===== src/rtl/mc_core_hs.sv =====
// Multicycle MIPS-subset core with req/ack memory port, halt and error trap.
// Optional performance counters: define MC_PERF_CNT_EN.
module mc_core_hs #(
  parameter int          NREGS    = 32,
  parameter logic [31:0] RESET_PC = 32'h0000_0000,
  parameter int          LINK_REG = NREGS - 1
) (
  input  logic        clock,
  input  logic        reset,
  output logic        mem_req,
  output logic        mem_we,
  output logic [31:0] mem_addr,
  output logic [31:0] mem_wdata,
  input  logic [31:0] mem_rdata,
  input  logic        mem_ack,
  output logic [31:0] pc_q,
  output logic [31:0] instr,
  output logic        halted,
  output logic        err,
`ifdef MC_PERF_CNT_EN
  output logic [31:0] cyc_cnt,
  output logic [31:0] ret_cnt,
`endif
  output logic [2:0]  state_q
);

  localparam int RW = $clog2(NREGS);
  localparam logic [RW-1:0] LINK_IDX = RW'(LINK_REG);

  localparam logic [5:0] OP_R    = 6'h00;
  localparam logic [5:0] OP_J    = 6'h02;
  localparam logic [5:0] OP_JAL  = 6'h03;
  localparam logic [5:0] OP_BEQ  = 6'h04;
  localparam logic [5:0] OP_BNE  = 6'h05;
  localparam logic [5:0] OP_ADDI = 6'h08;
  localparam logic [5:0] OP_LW   = 6'h23;
  localparam logic [5:0] OP_SW   = 6'h2B;
  localparam logic [5:0] OP_HALT = 6'h3F;

  localparam logic [5:0] F_JR  = 6'h08;
  localparam logic [5:0] F_ADD = 6'h20;
  localparam logic [5:0] F_SUB = 6'h22;
  localparam logic [5:0] F_AND = 6'h24;
  localparam logic [5:0] F_OR  = 6'h25;
  localparam logic [5:0] F_NOR = 6'h27;
  localparam logic [5:0] F_SLT = 6'h2A;

  typedef enum logic [2:0] {
    S_FETCH  = 3'd0,
    S_DECODE = 3'd1,
    S_EXEC   = 3'd2,
    S_MEM    = 3'd3,
    S_WB     = 3'd4,
    S_HALT   = 3'd5
  } st_e;

  st_e         fsm_q, fsm_d;
  logic [31:0] pc_d;
  logic [31:0] ir_q, ir_d;
  logic [31:0] a_q, a_d;
  logic [31:0] b_q, b_d;
  logic [31:0] alu_q, alu_d;
  logic        err_q, err_d;
  logic [31:0] rf_q [NREGS];

  logic          rf_we;
  logic [RW-1:0] rf_wa;
  logic [31:0]   rf_wd;

  logic [5:0]    op, fn;
  logic [RW-1:0] rs, rt, rd;
  logic [31:0]   simm, ea, rres;
  logic          is_r, is_jr, is_alu_r, is_j, is_jal;
  logic          is_beq, is_bne, is_addi, is_lw, is_sw;
  logic          is_halt, illegal;
  logic          unused_ir;

  assign op   = ir_q[31:26];
  assign fn   = ir_q[5:0];
  assign rs   = ir_q[21 +: RW];
  assign rt   = ir_q[16 +: RW];
  assign rd   = ir_q[11 +: RW];
  assign simm = {{16{ir_q[15]}}, ir_q[15:0]};
  assign ea   = a_q + simm;
  assign unused_ir = ^ir_q;

  assign is_r     = op == OP_R;
  assign is_jr    = is_r && fn == F_JR;
  assign is_alu_r = is_r && (fn == F_ADD || fn == F_SUB ||
                             fn == F_AND || fn == F_OR  ||
                             fn == F_NOR || fn == F_SLT);
  assign is_j     = op == OP_J;
  assign is_jal   = op == OP_JAL;
  assign is_beq   = op == OP_BEQ;
  assign is_bne   = op == OP_BNE;
  assign is_addi  = op == OP_ADDI;
  assign is_lw    = op == OP_LW;
  assign is_sw    = op == OP_SW;
  assign is_halt  = op == OP_HALT;
  assign illegal  = !(is_alu_r || is_jr || is_j || is_jal ||
                      is_beq || is_bne || is_addi ||
                      is_lw || is_sw || is_halt);

  always_comb begin
    rres = '0;
    unique case (fn)
      F_ADD:   rres = a_q + b_q;
      F_SUB:   rres = a_q - b_q;
      F_AND:   rres = a_q & b_q;
      F_OR:    rres = a_q | b_q;
      F_NOR:   rres = ~(a_q | b_q);
      F_SLT:   rres = {31'b0, $signed(a_q) < $signed(b_q)};
      default: rres = '0;
    endcase
  end

  // Request is combinational so zero-wait memory finishes on the first edge
  // and reset removes it without waiting for a clock.
  assign mem_req   = !reset && (fsm_q == S_FETCH || fsm_q == S_MEM);
  assign mem_we    = !reset && fsm_q == S_MEM && is_sw;
  assign mem_addr  = (fsm_q == S_MEM) ? alu_q : pc_q;
  assign mem_wdata = b_q;
  assign instr     = ir_q;
  assign halted    = fsm_q == S_HALT;
  assign err       = err_q;
  assign state_q   = fsm_q;

  always_comb begin
    fsm_d = fsm_q;
    pc_d  = pc_q;
    ir_d  = ir_q;
    a_d   = a_q;
    b_d   = b_q;
    alu_d = alu_q;
    err_d = err_q;
    rf_we = 1'b0;
    rf_wa = '0;
    rf_wd = '0;
    unique case (fsm_q)
      S_FETCH: begin
        if (mem_ack) begin
          ir_d  = mem_rdata;
          pc_d  = pc_q + 32'd4;
          fsm_d = S_DECODE;
        end
      end
      S_DECODE: begin
        a_d   = rf_q[rs];
        b_d   = rf_q[rt];
        alu_d = pc_q + (simm << 2);
        unique case (1'b1)
          is_j, is_jal: begin
            pc_d  = {pc_q[31:28], ir_q[25:0], 2'b00};
            fsm_d = S_FETCH;
            rf_we = is_jal;
            rf_wa = LINK_IDX;
            rf_wd = pc_q;
          end
          is_jr: begin
            pc_d  = rf_q[rs];
            fsm_d = S_FETCH;
          end
          is_halt: fsm_d = S_HALT;
          illegal: begin
            err_d = 1'b1;
            fsm_d = S_HALT;
          end
          default: fsm_d = S_EXEC;
        endcase
      end
      S_EXEC: begin
        unique case (1'b1)
          is_alu_r: begin
            alu_d = rres;
            fsm_d = S_WB;
          end
          is_addi: begin
            alu_d = ea;
            fsm_d = S_WB;
          end
          is_lw, is_sw: begin
            alu_d = ea;
            if (ea[1:0] != 2'b00) begin
              err_d = 1'b1;
              fsm_d = S_HALT;
            end else begin
              fsm_d = S_MEM;
            end
          end
          is_beq, is_bne: begin
            if ((a_q == b_q) == is_beq) pc_d = alu_q;
            fsm_d = S_FETCH;
          end
          default: fsm_d = S_HALT;
        endcase
      end
      S_MEM: begin
        if (mem_ack) begin
          if (is_lw) begin
            alu_d = mem_rdata;
            fsm_d = S_WB;
          end else begin
            fsm_d = S_FETCH;
          end
        end
      end
      S_WB: begin
        rf_we = 1'b1;
        rf_wa = is_r ? rd : rt;
        rf_wd = alu_q;
        fsm_d = S_FETCH;
      end
      S_HALT:  fsm_d = S_HALT;
      default: fsm_d = S_HALT;
    endcase
  end

  always_ff @(posedge clock or posedge reset) begin
    if (reset) begin
      fsm_q <= S_FETCH;
      pc_q  <= RESET_PC;
      ir_q  <= '0;
      a_q   <= '0;
      b_q   <= '0;
      alu_q <= '0;
      err_q <= 1'b0;
      for (int i = 0; i < NREGS; i++) rf_q[i] <= '0;
    end else begin
      fsm_q <= fsm_d;
      pc_q  <= pc_d;
      ir_q  <= ir_d;
      a_q   <= a_d;
      b_q   <= b_d;
      alu_q <= alu_d;
      err_q <= err_d;
      if (rf_we && rf_wa != '0) rf_q[rf_wa] <= rf_wd;
    end
  end

`ifdef MC_PERF_CNT_EN
  logic [31:0] cyc_cnt_q, cyc_cnt_d;
  logic [31:0] ret_cnt_q, ret_cnt_d;

  always_comb begin
    cyc_cnt_d = cyc_cnt_q;
    ret_cnt_d = ret_cnt_q;
    if (fsm_q != S_HALT) cyc_cnt_d = cyc_cnt_q + 32'd1;
    if (fsm_q != S_FETCH && fsm_d == S_FETCH)
      ret_cnt_d = ret_cnt_q + 32'd1;
  end

  always_ff @(posedge clock or posedge reset) begin
    if (reset) begin
      cyc_cnt_q <= '0;
      ret_cnt_q <= '0;
    end else begin
      cyc_cnt_q <= cyc_cnt_d;
      ret_cnt_q <= ret_cnt_d;
    end
  end

  assign cyc_cnt = cyc_cnt_q;
  assign ret_cnt = ret_cnt_q;
`endif

endmodule


===== config.mk =====
export PLATFORM = asap7
export DESIGN_NAME = mc_core_hs
export DESIGN_NICKNAME = d
export VERILOG_FILES = /design/src/rtl/mc_core_hs.sv
export SDC_FILE = /design/constraint.sdc
export NUM_CORES = 2
export LEC_CHECK = 0
export ABC_CLOCK_PERIOD_IN_PS = 6920
export BUFFER_PORTS_ARGS = -buffer_cell BUFx2_ASAP7_75t_R
export CAP_MARGIN = 20
export CORE_MARGIN = 1.2
export CORE_UTILIZATION = 40
export CORNER = TC
export DETAILED_ROUTE_END_ITERATION = 8
export GPL_TIMING_DRIVEN = 1
export HOLD_SLACK_MARGIN = 15.0
export PLACE_DENSITY = 0.61
export SYNTH_ARGS = -nofsm -noshare
export SYNTH_HDL_FRONTEND = slang
export SYNTH_SLANG_ARGS = --single-unit

===== constraint.sdc =====
# times in ps, capacitances in fF
create_clock -name clock -period 6920 [get_ports clock]
set_clock_uncertainty 10 [all_clocks]
set_input_delay 1038 -clock clock [delete_from_list [all_inputs] [get_ports clock]]
set_output_delay 1038 -clock clock [all_outputs]
set_load 2 [all_outputs]

==> flow_metrics.env <==
export IMPL_outcome="complete, but fails checks"
export IMPL_violations="slew limit"
export IMPL_comb_power_share=0.036
export IMPL_fin_nets=10300
export IMPL_switching_share=0.279
export IMPL_crit_required_ps=5872
export IMPL_die_height_um=57.8
export IMPL_grt_pass1_wl_um=56900
export IMPL_place_area_um2=1260
export IMPL_num_fill_cells=15000
export IMPL_rows=204
export IMPL_tns_ps=0
export IMPL_drtIter0Drc=2829
export IMPL_hold_violations=0
export IMPL_gr_total_overflow=0
export IMPL_ir_drop_mv=0.210
export IMPL_root_buffer="BUFx16f"
export IMPL_p_leak_nw=1270
export IMPL_drive_gt1_frac=0.341
export IMPL_synth_area_um2=1230
export IMPL_worstHoldPathType="reg2reg"
export IMPL_intPower_mw=0.222
export IMPL_ys_ff_latch=1156
export IMPL_rsz0062_at_grt="false"
export IMPL_slew_viol_final=69
export IMPL_dpl_cell_count=10800
export IMPL_final_cells=10900
export IMPL_firstDrtPassIters=6
export IMPL_htree_levels=3
export IMPL_yosysSeqAreaShare=0.357
export IMPL_cts_hold_buffers=0
export IMPL_ioPinCount=170
export IMPL_mostFrequentLayoutCells="1675 x NAND2x1, 1306 x OA21x2, 1156 x DFFASRHQNx1, 1156 x TIEHIx1, 907 x AO21x1"
export IMPL_switching_power_mw=0.0865
export IMPL_postCtsSetupBuffers=0
export IMPL_grt_max_degree=152
export IMPL_synth_avg_cell_area_um2=0.127
export IMPL_synth_cell_types=46
export IMPL_r2r_slack_ps=6030
export IMPL_gp_congestion=0.625
export IMPL_path_clk_slew_ps=15
export IMPL_dp_hpwl_um=24000
export IMPL_cp_end_kind="output port"
export IMPL_antennaDiodeCount=0
export IMPL_wire_per_inst_um=3.75
export IMPL_cp_arrival_ps=1231
export IMPL_wl_m3_um=19600
export IMPL_wl_um=40900
export IMPL_cts_path_max_buffers=3
export IMPL_setup_violations_final=0
export IMPL_vias=102000
export IMPL_area_growth_pct=5.57
export IMPL_wl_m2_um=13700
export IMPL_clock_latency_ps=104
export IMPL_dr_wl_m4_um=6180
export IMPL_crit_fanout=52
export IMPL_seqPwrFrac=0.348
export IMPL_relSlewSlack=-0.180
export IMPL_initial_core_util=0.403
export IMPL_die_area_um2=3340
export IMPL_synth_warnings=1
export IMPL_cts_tree="done"
export IMPL_syn_instance_count=9653
export IMPL_design_area_um2=1300
export IMPL_antenna_left=0
export IMPL_portBuffers=169
export IMPL_fmax_mhz=439
export IMPL_grt_usage=0.141
export IMPL_cts_made_buffers=70
export IMPL_cts_sinks=1156
export IMPL_final_common_cell="NAND2x1"
export IMPL_grt_pass1_vias=84000
export IMPL_worst_slew_pin_slew_ps=378
export IMPL_final_period_utilization=0.329
export IMPL_viasPerCell=9.31
export IMPL_drc=0
export IMPL_core_um2=3050
export IMPL_fp_dieW_um=57.8
export IMPL_cts_resized=0
export IMPL_maxCapViolations=0
export IMPL_period_minus_slack_ps=2279
export IMPL_critical_path_class="in2out"
export IMPL_pwr_share_clk=0.617
export IMPL_cp_start_kind="primary input"
export IMPL_cellPowerDensity_nw_per_um2=239
-- final cells by class --
cell class | count | area, µm² | area share
clock buffers | 100 | 35.0 | 0.0270
clock inverters | 19 | 2.27 | 0.00176
inverters | 690 | 30.5 | 0.0236
multi-input cells | 6838 | 688 | 0.531
flip-flops and latches | 1156 | 438 | 0.338
well taps | 614 | 17.9 | 0.0138
tie cells | 1156 | 50.6 | 0.0390
repair buffers | 343 | 33.0 | 0.0255
-- registers in the layout, summed over array words and instances, names as in the netlist --
signal and cells:
pc_q 32, mem_wdata 32, rf_q 992, a_q 32
alu_q 32, err 1, state_q 3, instr 32
-- logic make-up (layout without fill, tap and decap cells) --
logic type | after synthesis | count (layout) | share of synthesized area
AOI/OAI and AO/OA | 3513 | 3513 | 0.307
and+or+nand+nor | 3071 | 3071 | 0.221
buffers and inverters | 1658 | 1152 | 0.0822
DFF | 1156 | 1156 | 0.357
xor gates and xnor gates | 212 | 212 | 0.0277
adders and majority gates | 42 | 42 | 0.00473
other | 1 | 1156 | 0.0000356
-- Yosys cell counts (all sizes together) --
master,instances,share of area
AND2,406,0.029
AND3,210,0.015
AND4,55,0.0046
AND5,6,0.00057
AO21,911,0.065
AO211,9,0.0017
AO22,44,0.0047
AO221,77,0.0091
AO222,10,0.0014
AO31,2,0.00038
AO32,44,0.0042
AOI21,31,0.0029
AOI211,23,0.0033
AOI22,15,0.0018
AOI221,4,0.00067
BUF,968,0.058
DFFASRHQN,1156,0.36
FA,4,0.00067
INV,690,0.025
MAJ,38,0.0041
NAND2,1675,0.12
NAND3,3,0.00039
NOR2,43,0.0031
NOR3,4,0.00052
OA21,1306,0.11
OA211,824,0.078
OA22,31,0.0037
OA222,18,0.0026
OA31,14,0.0025
OA33,1,0.00012
OAI21,54,0.0051
OAI22,95,0.011
OR2,168,0.012
OR3,456,0.033
OR4,35,0.0029
OR5,10,0.00095
TIEHI,1,0.000036
XNOR2,140,0.018
XOR2,72,0.0094
-- worst paths after layout --
check | from | endpoint | depth (start not counted)
max | reset | mem_we | 5
min in group asynchronous | reset | rf_q[968] | 2
max in group asynchronous | reset | rf_q[543] | 6
min reg2reg | alu_q[28] | alu_q[28] | 1
min | alu_q[28] | alu_q[28] | 1
max reg2reg | state_q[2] | rf_q[918] | 9
-- stage by stage --
step                power [mW]   util  worst slack (ps)  hold slack (ps)
finish                   0.310  0.425              4641             58.5
detailed placement       0.121  0.413              4639             57.2
floorplan                0.120      -               763             50.5
global route             0.317  0.425              4632             60.2
CTS                      0.310  0.425              4643             57.4
global placement         0.121  0.412              4597             56.4
-- critical path: stages --
cell    delay (ps)
BUFx2           22
INVx4           20
BUFx24          44
AND4x1          43
BUFx2           23
-- power groups by stage --
stage	clock, mW	sequential (mW)	combinational [mW]
after global placement	0	0.111	0.0106
after CTS	0.191	0.108	0.0107
after global routing	0.198	0.108	0.0118
after floorplan	0	0.111	0.00870
after detailed placement	0	0.111	0.0107
final	0.191	0.108	0.0110
-- per-layer routing --
layer	up-vias	GRT usage	part of all wire
M7	-	0	0.000098
M6	2	0	0.00034
M1	33200	-	-
M2	58500	0.328	0.33
M4	798	0.0418	0.15
M5	6	0.0313	0.034
M3	9172	0.286	0.48
No activity file was read; power rests on OpenSTA's default activity.
